## src/rtl/stepper_sequencer.sv

```systemverilog
// Command-driven unipolar stepper sequencer: runs the external delay counter handshake per step,
// advances the coil phase and tracks position. Define STEPPER_HALF_STEP_EN for the 8-entry half-step table.
module stepper_sequencer #(
    parameter int unsigned POS_W = 16
) (
    input  logic             clk,
    input  logic             reset_n,
    input  logic             cmd_valid,
    output logic             cmd_ready,
    input  logic             cmd_dir,
    input  logic [15:0]      cmd_steps,
    input  logic [7:0]       cmd_delay,
    input  logic             abort,
    input  logic             hold_en,
    output logic             dly_start,
    output logic             dly_enable,
    output logic [7:0]       dly_delay,
    input  logic             dly_done,
    output logic [3:0]       coil,
    output logic             busy,
    output logic             move_done,
    output logic             move_aborted,
    output logic [POS_W-1:0] position
);

    localparam int unsigned STEPS_W = 16;
    localparam int unsigned DLY_W   = 8;
    localparam int unsigned COIL_W  = 4;
`ifdef STEPPER_HALF_STEP_EN
    localparam int unsigned PH_W    = 3;
`else
    localparam int unsigned PH_W    = 2;
`endif

    typedef enum logic [2:0] {
        S_IDLE,
        S_LOAD,
        S_WAIT,
        S_STEP,
        S_DONE
    } state_t;

    state_t              state, state_next;
    logic                dir_q, dir_d;
    logic [STEPS_W-1:0]  remaining, remaining_d;
    logic [PH_W-1:0]     phase, phase_d;
    logic [POS_W-1:0]    position_d;
    logic [DLY_W-1:0]    dly_delay_d;
    logic [COIL_W-1:0]   coil_d;
    logic                cmd_ready_d, busy_d, dly_start_d, dly_enable_d;
    logic                move_done_d, move_aborted_d;
    logic                accept, do_step, abort_hit;

    // Coil pattern for a phase index
    function automatic logic [COIL_W-1:0] phase_pattern(input logic [PH_W-1:0] ph);
`ifdef STEPPER_HALF_STEP_EN
        case (ph)
            3'd0:    phase_pattern = 4'b0001;
            3'd1:    phase_pattern = 4'b0011;
            3'd2:    phase_pattern = 4'b0010;
            3'd3:    phase_pattern = 4'b0110;
            3'd4:    phase_pattern = 4'b0100;
            3'd5:    phase_pattern = 4'b1100;
            3'd6:    phase_pattern = 4'b1000;
            default: phase_pattern = 4'b1001;
        endcase
`else
        case (ph)
            2'd0:    phase_pattern = 4'b0011;
            2'd1:    phase_pattern = 4'b0110;
            2'd2:    phase_pattern = 4'b1100;
            default: phase_pattern = 4'b1001;
        endcase
`endif
    endfunction

    // State, datapath and output registers
    always_ff @(posedge clk) begin
        if (!reset_n) begin
            state        <= S_IDLE;
            dir_q        <= 1'b0;
            remaining    <= '0;
            phase        <= '0;
            position     <= '0;
            dly_delay    <= '0;
            coil         <= '0;
            cmd_ready    <= 1'b1;
            busy         <= 1'b0;
            dly_start    <= 1'b0;
            dly_enable   <= 1'b0;
            move_done    <= 1'b0;
            move_aborted <= 1'b0;
        end else begin
            state        <= state_next;
            dir_q        <= dir_d;
            remaining    <= remaining_d;
            phase        <= phase_d;
            position     <= position_d;
            dly_delay    <= dly_delay_d;
            coil         <= coil_d;
            cmd_ready    <= cmd_ready_d;
            busy         <= busy_d;
            dly_start    <= dly_start_d;
            dly_enable   <= dly_enable_d;
            move_done    <= move_done_d;
            move_aborted <= move_aborted_d;
        end
    end

    assign abort_hit = abort && (state != S_IDLE);

    // Next-state logic; abort outside IDLE overrides everything
    always_comb begin
        state_next = state;
        case (state)
            S_IDLE:  if (cmd_valid && (cmd_steps != '0)) state_next = S_LOAD;
            S_LOAD:  state_next = S_WAIT;
            S_WAIT:  if (dly_done) state_next = S_STEP;
            S_STEP:  state_next = (remaining == STEPS_W'(1)) ? S_DONE : S_LOAD;
            S_DONE:  state_next = S_IDLE;
            default: state_next = S_IDLE;
        endcase
        if (abort_hit) state_next = S_IDLE;
    end

    // Datapath and registered-output next values, decoded from the next state
    always_comb begin
        dir_d       = dir_q;
        remaining_d = remaining;
        phase_d     = phase;
        position_d  = position;
        dly_delay_d = dly_delay;
        accept      = (state == S_IDLE) && cmd_valid;
        do_step     = (state == S_STEP) && !abort;

        if (accept) begin
            dir_d       = cmd_dir;
            remaining_d = cmd_steps;
            dly_delay_d = cmd_delay;
        end
        if (do_step) begin
            remaining_d = remaining - STEPS_W'(1);
            phase_d     = dir_q ? phase + PH_W'(1) : phase - PH_W'(1);
            position_d  = dir_q ? position + POS_W'(1) : position - POS_W'(1);
        end
        if (abort_hit) remaining_d = '0;

        cmd_ready_d    = (state_next == S_IDLE);
        busy_d         = (state_next != S_IDLE);
        dly_start_d    = (state_next == S_LOAD);
        dly_enable_d   = (state_next == S_WAIT);
        move_done_d    = (state_next == S_DONE) || (accept && (cmd_steps == '0));
        move_aborted_d = abort_hit;
        coil_d         = ((state_next != S_IDLE) || hold_en) ? phase_pattern(phase_d) : '0;
    end

endmodule

```

## config.mk

```make
export PLATFORM = asap7
export DESIGN_NAME = stepper_sequencer
export DESIGN_NICKNAME = d
export VERILOG_FILES = /design/src/rtl/stepper_sequencer.sv
export SDC_FILE = /design/constraint.sdc
export NUM_CORES = 1
export LEC_CHECK = 0
export BUFFER_PORTS_ARGS = -buffer_cell BUFx4_ASAP7_75t_R
export CORE_ASPECT_RATIO = 1.4
export CORE_MARGIN = 1.2
export CORE_UTILIZATION = 51
export CORNER = BC
export CTS_BUF_LIST = BUFx8_ASAP7_75t_R BUFx16f_ASAP7_75t_R
export CTS_CLUSTER_SIZE = 20
export DETAILED_ROUTE_END_ITERATION = 10
export PLACE_DENSITY = 0.75
export SLEW_MARGIN = 10
export SYNTH_ARGS = -nofsm -noshare
export SYNTH_HDL_FRONTEND = slang
export SYNTH_SLANG_ARGS = --single-unit
```

## constraint.sdc

```tcl
# times in ps, capacitances in fF
create_clock -name clk -period 250 [get_ports clk]
set_input_delay 12.5 -clock clk [delete_from_list [all_inputs] [get_ports clk]]
set_output_delay 12.5 -clock clk [all_outputs]
set_load 1 [all_outputs]
```

==> insert_results.sql, run 1 <==
INSERT INTO impl_metrics (metric_group, metric, value, unit) VALUES
('floorplanning', 'die_height', '13.83', 'um'),
('worst_setup_path', 'crit_fanout', '5', ''),
('hold_path', 'worstHoldStart', 'cmd_steps[4]', ''),
('synthesis', 'synth.avg_cell_area', '0.1245', 'um2'),
('worst_setup_path', 'crit_required', '281', 'ps'),
('timing', 'hold_violations', '0', ''),
('synthesis', 'yosysSeqAreaShare', '34.32', '%'),
('cells_and_area', 'num_antenna_cells', '0', ''),
('cells_and_area', 'layout-area-overhead-vs-synth', '19.00', '%'),
('place', 'gpl.final_weighted_congestion', '0.5734', ''),
('power_and_ir_drop', 'power.share.switching', '29.26', '%'),
('worst_setup_path', 'critical_path.max_stage_delay', '41', 'ps'),
('job', 'maxCapViolations', '0', ''),
('synthesis', 'synth_top_area_share', '34.32', '%'),
('synthesis', 'synth_top_flop_cell', 'DFFHQNx1_ASAP7_75t_R', ''),
('clock_network', 'clock_tree.buffer_depth', '2', ''),
('synthesis', 'synth_warnings', '1', ''),
('grt', 'first_global_vias', '3455', ''),
('floorplanning', 'top_level_ports', '65', ''),
('worst_setup_path', 'reg2reg_slack', '27', 'ps'),
('power_and_ir_drop', 'share_seq_of_total_power', '43.8', '%'),
('synthesis', 'synth-seq-cells', '56', ''),
('worst_setup_path', 'timing.critical_path.buf_inv', '2', ''),
('drt', 'route.antenna.remaining_nets', '0', ''),
('timing', 'maxSlewViolCount', '0', ''),
('run_status', 'outcome', 'complete, no violations', ''),
('cells_and_area', 'share_of_post_route_cells_with_drive_strength_above_1', '41.86', '%'),
('power_and_ir_drop', 'post_route_total_power', '0.0009546', 'W'),
('clock_network', 'clk_pin_slew', '14', 'ps'),
('worst_setup_path', 'cp_top_family', 'simple AND/OR/NAND/NOR gates', ''),
('floorplanning', 'die_w', '10.56', 'um'),
('timing', 'timing.final.ws_setup', '26.88', 'ps'),
('synthesis', 'top_area_cells_in_the_synthesized_netlist', 'DFFHQNx1_ASAP7_75t_R (34%), OA21x2_ASAP7_75t_R (5.8%), XNOR2x2_ASAP7_75t_R (5.1%)', ''),
('drt', 'wire_per_inst', '1.865', 'um'),
('hold_path', 'worstHoldPathType', 'in -> reg', ''),
('grt', 'grt_max_degree', '38', ''),
('power_and_ir_drop', 'combinationalPowerShare', '33.3', '%'),
('timing', 'tightest_slew', '70.99', 'ps'),
('clock_network', 'ctsResizeCount', '0', ''),
('drt', 'routed_wirelength', '977', 'um'),
('power_and_ir_drop', 'clock_power_share', '22.9', '%'),
('place', 'detailed_place.area', '55.48', 'um2'),
('timing', 'setup_total_negative_slack', '0', 'ps'),
('grt', 'grtUsageTotal', '8.194', '%'),
('worst_setup_path', 'worst-setup-path-type', 'reg -> reg', ''),
('floorplanning', 'floorplan.initialDensity', '53.06', '%'),
('synthesis', 'mappedNetlistNets', '414', ''),
('floorplanning', 'placeableCoreArea', '89.67', 'um2'),
('worst_setup_path', 'cpMaxStageDelayCell', 'DFFHQNx1_ASAP7_75t_R', ''),
('worst_setup_path', 'timing.reg2reg.worst_path_depth', '8', ''),
('timing', 'fmax', '4482', 'MHz'),
('clock_network', 'numClockSinks', '56', ''),
('timing', 'grt_setup_unrepaired', 'false', ''),
('synthesis', 'mappedNetlistArea', '47.58', 'um2'),
('cells_and_area', 'finalInstanceArea', '56.61', 'um2'),
('clock_network', 'cts_tree', 'done', ''),
('clock_network', 'cts_max_level', '2', ''),
('hold_path', 'worst_hold_path.endpoint', 'remaining[4]', ''),
('power_and_ir_drop', 'irDropWorstVdd', '6.259', 'mV'),
('worst_setup_path', 'start_kind', 'flop', ''),
('power_and_ir_drop', 'p_sw', '0.0002793', 'W'),
('worst_setup_path', 'crit_arrival', '254', 'ps'),
('power_and_ir_drop', 'internal_power', '0.0006753', 'W'),
('timing', 'finClkSkew', '1.988', 'ps'),
('drt', '1st_pass_router_iterations', '4', ''),
('synthesis', 'syn-instance-count', '382', ''),
('timing', 'timing.slew.headroom', '77.82', '%'),
('clock_network', 'cts_hold_buffers', '0', ''),
('synthesis', 'synth.distinct_cells', '37', ''),
('synthesis', 'synth_area_leader_cell', 'DFFHQNx1_ASAP7_75t_R', ''),
('floorplanning', 'rows', '41', '');
-- synthesized netlist by cell type, types with 5 or more instances --
library cell / n
AND2x2_ASAP7_75t_R: 20
AND3x1_ASAP7_75t_R: 22
OR5x1_ASAP7_75t_R: 7
AO21x1_ASAP7_75t_R: 20
DFFHQNx1_ASAP7_75t_R: 56
INVx1_ASAP7_75t_R: 54
AOI21x1_ASAP7_75t_R: 7
NOR2x1_ASAP7_75t_R: 14
XNOR2x2_ASAP7_75t_R: 15
AND4x1_ASAP7_75t_R: 7
OR3x1_ASAP7_75t_R: 14
OA211x2_ASAP7_75t_R: 17
BUFx2_ASAP7_75t_R: 17
AND5x1_ASAP7_75t_R: 5
AO32x1_ASAP7_75t_R: 8
OR4x1_ASAP7_75t_R: 15
OR2x2_ASAP7_75t_R: 13
NAND2x1_ASAP7_75t_R: 8
OA21x2_ASAP7_75t_R: 27
-- layout make-up --
class / instances / area, um2
Clock buffer: 6 / 1.050
Clock inverter: 2 / 0.08748
Fill cell: 498 / 33.05
Inverter: 55 / 2.435
Multi-Input combinational cell: 248 / 26.83
Sequential cell: 56 / 16.33
Tap cell: 82 / 2.391
Timing Repair Buffer: 75 / 7.494
-- routing by layer --
layer | part of all wire (%) | global-route usage (%) | vias up
M1 | - | - | 1448
M2 | 33 | 15.45 | 2028
M3 | 55 | 18.59 | 200
M4 | 6.7 | 2.357 | 51
M5 | 4.6 | 3.035 | 0
M6 | 0 | 0 | 0
M7 | 0 | 0 | -
-- sequential cells by signal, indices dropped and copies added, names as in the netlist --
| name | cells |
|---|---|
| coil | 4 |
| move_aborted | 1 |
| dly_start | 1 |
| phase | 2 |
| remaining | 16 |
| dir_q | 1 |
| dly_enable | 1 |
| dly_delay | 8 |
| move_done | 1 |
| state | 3 |
| busy | 1 |
| position | 16 |
| cmd_ready | 1 |
-- worst max-delay path by stage --
stage / startpoint / slack [ps] / cells past startpoint / endpoint
after floorplan: dir_q / 2 / 9 / position[14]
after CTS: dir_q / 28 / 8 / position[14]
final: dir_q / 27 / 8 / position[14]
after global routing: dir_q / 22 / 8 / position[14]
after detailed placement: dir_q / 24 / 8 / position[14]
after global placement: dir_q / 27 / 8 / position[14]
-- kinds of logic (layout without fill, tap and decap cells) --
family                     Yosys count  after routing  synth area share, %
DFF                                 56             56                34.32
xor gates and xnor gates            19             19                6.497
AOI/OAI and AO/OA                   93             93                21.73
adders and majority gates            1              1               0.4291
and+or+nand+nor                    135            135                27.74
buffers and inverters               78            138                9.286
-- worst register-to-register path: cells and delay by family, from the launching register on --
family	cells	stage delay [ps]
fa+ha+maj	1	20
buf+inv	2	34
compound gates	1	20
flops	1	41
simple gates	4	101
-- power groups by stage --
stage / Sequential [W] / Clock [W] / Combinational (W)
6_report: 0.000418 / 0.000219 / 0.000318
3_5_place_dp: 0.000430 / 0 / 0.000317
3_3_place_gp: 0.000429 / 0 / 0.000314
4_1_cts: 0.000419 / 0.000221 / 0.000318
5_1_grt: 0.000420 / 0.000230 / 0.000330
2_1_floorplan: 0.000425 / 0 / 0.000253
-- metrics by stage --
| step | util (%) | hold WS [ps] |
|---|---|---|
| after floorplan | - | 25.93 |
| after detailed placement | 61.87 | 47.83 |
| after global routing | 63.14 | 6.310 |
| final | 63.14 | 7.513 |
| after global placement | 61.87 | 47.13 |
| after CTS | 63.14 | 6.087 |
Power figures use the tool's default switching activity.
==> run 2: changes to the inputs <==
Settings changed: CORE_ASPECT_RATIO 1.4 to 0.8, CORE_UTILIZATION 51 to 53, CTS_BUF_LIST BUFx8_ASAP7_75t_R BUFx16f_ASAP7_75t_R to BUFx8_ASAP7_75t_R, CTS_CLUSTER_DIAMETER set to 50, PLACE_DENSITY 0.75 to 0.77.
==> run 2 against run 1 <==
Effect of this change: setup slack got worse by 4.9 ps; die area fell by 3.3%; non-clock buffer count increased by 1; largest power group unchanged; critical path depth is the same; cell count fell by 4.0%; clock skew up 1.7 ps; utilization rose by 2.6 points; sequential power is essentially flat; wire length decreased by 3.2%; via count fell by 1.0%; clock-buffer cell count stayed put; largest cell class unchanged; design area down 0.98%.
==> insert_results.sql, run 2 (same netlist as run 1, synthesis figures left out) <==
INSERT INTO impl_metrics (metric_group, metric, value, unit) VALUES
('power_and_ir_drop', 'post_route_total_power', '0.0009524', 'W'),
('cells_and_area', 'layout.cells.most_common', 'BUFx4_ASAP7_75t_R', ''),
('timing', 'timing.final.ws_setup', '22.02', 'ps'),
('worst_setup_path', 'crit_fanout', '5', ''),
('clock_network', 'cts_hold_buffers', '0', ''),
('worst_setup_path', 'reg2reg_slack', '22', 'ps'),
('drt', 'via_per_inst', '7.332', ''),
('timing', 'hold_violations', '0', ''),
('power_and_ir_drop', 'leakagePower', '38.53', 'nW'),
('worst_setup_path', 'timing.reg2reg.worst_path_depth', '8', ''),
('clock_network', 'total_cts_buffers', '5', ''),
('timing', 'setup_total_negative_slack', '0', 'ps'),
('clock_network', 'cts_max_level', '2', ''),
('worst_setup_path', 'critical_path.reg2reg.endpoint', 'position[14]', ''),
('job', 'maxCapViolations', '0', ''),
('floorplanning', 'placeableCoreArea', '85.29', 'um2'),
('drt', 'route.antenna.remaining_nets', '0', ''),
('drt', 'drt-initial-drc-count', '88', ''),
('drt', 'm2Wirelength', '391', 'um'),
('timing', 'timing.slew.headroom', '77.54', '%'),
('place', 'dp_hpwl', '714.9', 'um'),
('worst_setup_path', 'crit_arrival', '258', 'ps'),
('worst_setup_path', 'crit_path_end_kind', 'flop', ''),
('drt', 'routed.top_layer', 'M5', ''),
('drt', 'm4WireLength', '117', 'um'),
('place', 'dpl_worst_slack', '21.21', 'ps'),
('drt', 'remaining_drc_errors', '0', ''),
('hold_path', 'worst_hold_path.endpoint', 'remaining[4]', ''),
('grt', 'grt_max_degree', '38', ''),
('worst_setup_path', 'start_kind', 'flop', ''),
('hold_path', 'min_delay_path_depth', '3', ''),
('clock_network', 'clock_tree.buffer_depth', '2', ''),
('clock_network', 'ctsResizeCount', '0', ''),
('worst_setup_path', 'worst-setup-path-type', 'reg -> reg', ''),
('floorplanning', 'die_height', '10.87', 'um'),
('floorplanning', 'floorplan.die_area', '141.3', 'um2'),
('drt', 'wire_per_inst', '1.881', 'um'),
('cells_and_area', 'nFillCells', '488', ''),
('run_status', 'outcome', 'complete, no violations', ''),
('clock_network', 'post-cts-setup-buffer-count', '0', ''),
('grt', 'grt_pass1_wl', '1541', 'um'),
('timing', 'maxSlewViolCount', '0', ''),
('drt', '1st_pass_router_iterations', '4', ''),
('grt', 'grtUsageTotal', '8.063', '%'),
('floorplanning', 'top_level_ports', '65', ''),
('cells_and_area', 'multiInputGateArea', '26.83', 'um2'),
('cells_and_area', 'layout_common_cells', 'BUFx4_ASAP7_75t_R (64), DFFHQNx1_ASAP7_75t_R (56), INVx1_ASAP7_75t_R (55), OA21x2_ASAP7_75t_R (27), AND3x1_ASAP7_75t_R (22)', ''),
('drt', 'routed-wl-m3', '410', 'um'),
('hold_path', 'worstHoldStart', 'cmd_steps[4]', ''),
('cells_and_area', 'area_occupied_by_registers', '16.33', 'um2'),
('cells_and_area', 'top_regs', 'position: 16 flops, remaining: 16 flops, dly_delay: 8 flops', ''),
('clock_network', 'numClockSinks', '56', ''),
('cells_and_area', 'share_of_post_route_cells_with_drive_strength_above_1', '41.99', '%'),
('cells_and_area', 'final_net_count', '474', ''),
('timing', 'finClkSkew', '3.669', 'ps'),
('timing', 'grt_setup_unrepaired', 'false', ''),
('timing', 'tightest_slew', '71.87', 'ps'),
('clock_network', 'skew_pair_late_insertion_delay', '39', 'ps'),
('timing', 'setup_violation_total_in_the_final_timing_report', '0', ''),
('place', 'numPortBuffers', '64', ''),
('hold_path', 'worstHoldPathType', 'in -> reg', ''),
('grt', 'first_global_vias', '3338', ''),
('cells_and_area', 'finalInstanceArea', '56.06', 'um2'),
('power_and_ir_drop', 'irDropWorstVdd', '9.772', 'mV'),
('worst_setup_path', 'crit_required', '280', 'ps'),
('floorplanning', 'die_w', '12.99', 'um'),
('worst_setup_path', 'timing.rr.start', 'dir_q', ''),
('clock_network', 'root_buffer', 'BUFx8_ASAP7_75t_R', ''),
('place', 'gpl.final_weighted_congestion', '0.5798', ''),
('drt', 'via_count', '3688', ''),
('grt', 'total_overflow_reported_by_the_global_router', '0', ''),
('power_and_ir_drop', 'power.density_cell_area', '16990', 'nW/um2'),
('clock_network', 'clk_pin_slew', '16', 'ps'),
('timing', 'fmax', '4386', 'MHz'),
('drt', 'routed_wirelength', '946', 'um'),
('place', 'detailed_place.area', '54.92', 'um2'),
('clock_network', 'cts_tree', 'done', ''),
('cells_and_area', 'num_antenna_cells', '0', ''),
('timing', 'final.period_utilization', '91.19', '%'),
('floorplanning', 'rows', '30', ''),
('cells_and_area', 'layout-area-overhead-vs-synth', '17.84', '%'),
('floorplanning', 'floorplan.initialDensity', '55.78', '%'),
('timing', 'finalCriticalPeriod', '228.0', 'ps');
## run 2: cell count changes in the layout (fill, tap and decap cells not counted)
cell / before / now
BUFx3_ASAP7_75t_R: 11 / 12
## run 2: power breakdown
group / internal [W] / switching, W / leakage, nW
combinational: 0.000174 / 0.000144 / 28.5
sequential: 0.000390 / 0.0000275 / 9.11
clock: 0.000111 / 0.000106 / 0.946
total: 0.000675 / 0.000277 / 38.5
## run 2: cell type report
class                      instances  share of cell area, %
clock buffer                       6                  1.873
tap                               60                  3.121
timing repair buffer              76                  13.52
sequential                        56                  29.13
multi-input combinational        248                  47.85
clock inverter                     2                 0.1560
inverter                          55                  4.343
## run 2: worst max-delay path by stage
stage               startpoint      endpoint  cells after the start
finish                   dir_q  position[14]                      8
global placement         dir_q  position[14]                      8
detailed placement       dir_q  position[14]                      8
floorplan                dir_q  position[14]                      9
CTS                      dir_q  position[14]                      8
global route             dir_q  position[14]                      8
## run 2: per-layer routing
layer / up-vias / track usage [%]
M4: 30 / 3.442
M2: 1968 / 20.22
M1: 1450 / -
M5: 0 / 1.714
M6: 0 / 0
M7: - / 0
M3: 240 / 14.16
## run 2: critical path, stage by stage (launching register included)
cell and delay (ps):
DFFHQNx1_ASAP7_75t_R 42, INVx2_ASAP7_75t_R 11, FAx1_ASAP7_75t_R 20, INVx1_ASAP7_75t_R 23, AND5x1_ASAP7_75t_R 36, OA21x2_ASAP7_75t_R 20
AND5x1_ASAP7_75t_R 33, OR3x1_ASAP7_75t_R 15, AND3x1_ASAP7_75t_R 17
## run 2: per-stage QoR
stage	hold slack (ps)	std cells	utilization, %
CTS	5.656	503	65.73
floorplan	25.93	382	-
finish	5.831	503	65.73
global route	4.784	503	65.73
global placement	46.66	495	64.39
detailed placement	46.97	495	64.39
==> run 3: changes to the inputs <==
Settings changed: CORE_UTILIZATION 53 to 58, PLACE_DENSITY 0.77 to 0.8.
Clock period 250 ps to 220 ps, I/O delays scaled along.
==> run 3 against run 2 <==
Effect of this change: setup slack lost 16 ps; die area shrank 6.9%; combinational power grew 19%; clock-buffer cell count grew 1; clock skew shrank 0.29 ps; cell count grew 1.6%; power grew 16%; critical path type unchanged; critical endpoint unchanged; largest cell class unchanged.
==> insert_results.sql, run 3 (same netlist as run 1, synthesis figures left out) <==
INSERT INTO impl_metrics (metric_group, metric, value, unit) VALUES
('clock_network', 'cts_max_level', '2', ''),
('timing', 'finClkSkew', '3.378', 'ps'),
('timing', 'timing.slew.headroom', '79.74', '%'),
('cells_and_area', 'final_net_count', '485', ''),
('worst_setup_path', 'reg2reg_slack', '6', 'ps'),
('cells_and_area', 'share_of_post_route_cells_with_drive_strength_above_1', '43.93', '%'),
('job', 'maxCapViolations', '0', ''),
('cells_and_area', 'top_regs', 'position: 16 flops, remaining: 16 flops, dly_delay: 8 flops', ''),
('hold_path', 'worst_hold_path.endpoint', 'remaining[4]', ''),
('floorplanning', 'floorplan.die_area', '131.5', 'um2'),
('clock_network', 'cts_tree', 'done', ''),
('floorplanning', 'floorplan.initialDensity', '60.49', '%'),
('place', 'dp_hpwl', '718.9', 'um'),
('clock_network', 'root_buffer', 'BUFx8_ASAP7_75t_R', ''),
('power_and_ir_drop', 'post_route_total_power', '0.001109', 'W'),
('cells_and_area', 'layout_common_cells', 'BUFx4_ASAP7_75t_R (64), DFFHQNx1_ASAP7_75t_R (56), INVx1_ASAP7_75t_R (53), OA21x2_ASAP7_75t_R (27), AND3x1_ASAP7_75t_R (22)', ''),
('grt', 'grt_max_degree', '38', ''),
('drt', 'remaining_drc_errors', '0', ''),
('grt', 'grtUsageTotal', '8.804', '%'),
('worst_setup_path', 'crit_arrival', '244', 'ps'),
('worst_setup_path', 'start_kind', 'flop', ''),
('clock_network', 'clk_pin_slew', '16', 'ps'),
('worst_setup_path', 'crit_fanout', '5', ''),
('grt', 'grt_pass1_wl', '1545', 'um'),
('worst_setup_path', 'critical_path.reg2reg.endpoint', 'position[14]', ''),
('timing', 'grt_setup_unrepaired', 'false', ''),
('hold_path', 'worstHoldPathType', 'in -> reg', ''),
('worst_setup_path', 'crit_path_end_kind', 'flop', ''),
('place', 'gpl.final_weighted_congestion', '0.5850', ''),
('cells_and_area', 'num_antenna_cells', '0', ''),
('clock_network', 'total_cts_buffers', '5', ''),
('power_and_ir_drop', 'leakagePower', '40.25', 'nW'),
('floorplanning', 'top_level_ports', '65', ''),
('cells_and_area', 'layout.cells.most_common', 'BUFx4_ASAP7_75t_R', ''),
('drt', 'route.antenna.remaining_nets', '0', ''),
('hold_path', 'min_delay_path_depth', '3', ''),
('timing', 'timing.final.ws_setup', '6.265', 'ps'),
('worst_setup_path', 'worst-setup-path-type', 'reg -> reg', ''),
('worst_setup_path', 'cpMaxStageDelayCell', 'DFFHQNx1_ASAP7_75t_R', ''),
('hold_path', 'worstHoldStart', 'cmd_steps[4]', ''),
('drt', 'routed-wl-m3', '409', 'um'),
('timing', 'final.period_utilization', '97.15', '%'),
('drt', 'via_count', '3641', ''),
('power_and_ir_drop', 'power.density_cell_area', '19340', 'nW/um2'),
('drt', 'routed_wirelength', '942', 'um'),
('floorplanning', 'rows', '29', ''),
('timing', 'fmax', '4679', 'MHz'),
('grt', 'first_global_vias', '3361', ''),
('clock_network', 'post-cts-setup-buffer-count', '0', ''),
('floorplanning', 'die_w', '12.53', 'um'),
('power_and_ir_drop', 'share_seq_of_total_power', '42.3', '%'),
('clock_network', 'cts_hold_buffers', '0', ''),
('drt', 'drt-initial-drc-count', '100', ''),
('power_and_ir_drop', 'clock_power_share', '23.7', '%'),
('drt', 'm4WireLength', '114', 'um'),
('drt', '1st_pass_router_iterations', '4', ''),
('clock_network', 'numClockSinks', '56', ''),
('timing', 'hold_violations', '0', ''),
('clock_network', 'clock_tree.buffer_depth', '2', ''),
('timing', 'setup_violation_total_in_the_final_timing_report', '0', ''),
('timing', 'setup_total_negative_slack', '0', 'ps'),
('grt', 'total_overflow_reported_by_the_global_router', '0', ''),
('worst_setup_path', 'timing.rr.start', 'dir_q', ''),
('worst_setup_path', 'crit_chain', 'INVx2, FAx1, INVx1, AND5x1, OA21x2, AND5x2, OR3x1, AND3x1', ''),
('worst_setup_path', 'crit_required', '250', 'ps'),
('place', 'numPortBuffers', '64', ''),
('floorplanning', 'die_height', '10.50', 'um'),
('place', 'dpl_worst_slack', '3.347', 'ps'),
('power_and_ir_drop', 'power.share.switching', '28.44', '%'),
('worst_setup_path', 'timing.reg2reg.worst_path_depth', '8', ''),
('worst_setup_path', 'cp_top_family', 'simple AND/OR/NAND/NOR gates', ''),
('worst_setup_path', 'worst_setup_sp', 'dir_q', ''),
('run_status', 'outcome', 'complete, no violations', ''),
('timing', 'finalCriticalPeriod', '213.7', 'ps'),
('worst_setup_path', 'critical_path.max_stage_delay', '42', 'ps'),
('drt', 'via_per_inst', '7.125', ''),
('clock_network', 'skew_pair_late_insertion_delay', '39', 'ps'),
('power_and_ir_drop', 'combinationalPowerShare', '34.0', '%'),
('drt', 'wire_per_inst', '1.843', 'um'),
('cells_and_area', 'layout-area-overhead-vs-synth', '20.53', '%'),
('timing', 'maxSlewViolCount', '0', ''),
('clock_network', 'ctsResizeCount', '0', ''),
('timing', 'tightest_slew', '64.83', 'ps'),
('worst_setup_path', 'timing.critical_path.buf_inv', '2', ''),
('drt', 'm2Wirelength', '386', 'um'),
('floorplanning', 'placeableCoreArea', '78.64', 'um2'),
('power_and_ir_drop', 'irDropWorstVdd', '8.838', 'mV'),
('power_and_ir_drop', 'internal_power', '0.0007937', 'W'),
('power_and_ir_drop', 'p_sw', '0.0003154', 'W');
## run 3: cell types whose count changed in the layout (fill, tap and decap cells not counted)
cell | before | now
INVx1_ASAP7_75t_R | 55 | 53
BUFx3_ASAP7_75t_R | 12 | 21
BUFx8_ASAP7_75t_R | 6 | 7
BUFx6f_ASAP7_75t_R | 0 | 2
AND5x1_ASAP7_75t_R | 5 | 4
AND5x2_ASAP7_75t_R | 1 | 2
## run 3: worst max-delay path by stage
| stage | endpoint | slack (ps) | depth (start not counted) |
|---|---|---|---|
| 2_1_floorplan | position[14] | -20 | 9 |
| 3_3_place_gp | position[12] | 7 | 8 |
| 3_5_place_dp | position[12] | 3 | 8 |
| 4_1_cts | position[12] | 9 | 8 |
| 5_1_grt | position[12] | 2 | 8 |
| 6_report | position[14] | 6 | 8 |
## run 3: area by class of cell
class	count	area, um2
Fill cell	430	21.30
Timing Repair Buffer	87	8.661
Multi-Input combinational cell	248	27.00
Tap cell	58	1.691
Clock buffer	7	1.225
Sequential cell	56	16.33
Inverter	55	2.435
## run 3: power by group through the flow
stage	clock, W	combinational (W)	sequential, W
finish	0.000263	0.000377	0.000470
global route	0.000273	0.000394	0.000472
CTS	0.000266	0.000376	0.000470
detailed placement	0	0.000375	0.000483
global placement	0	0.000372	0.000482
floorplan	0	0.000288	0.000483
## run 3: worst min-delay path: cells and delay by family
kind | cells | cell delay [ps]
buffers and inverters | 1 | 16
AO/OA/AOI/OAI | 2 | 27
## run 3: per-stage QoR
step	utilization, %	hold WS (ps)	cell area [um2]	cells
6_report	72.91	4.468	57.34	511
3_3_place_gp	71.36	45.70	56.12	504
3_5_place_dp	71.36	45.59	56.12	504
5_1_grt	72.91	4.248	57.34	511
2_1_floorplan	-	24.43	47.84	382
4_1_cts	72.91	4.612	57.34	511
## run 3: layer usage
layer	track usage [%]	part of all wire, %	up-vias
M1	-	-	1471
M2	22.11	41	1922
M3	15.37	43	214
M4	3.782	12	34
M5	1.979	3.3	0
M6	0	0	0
M7	0	0	-
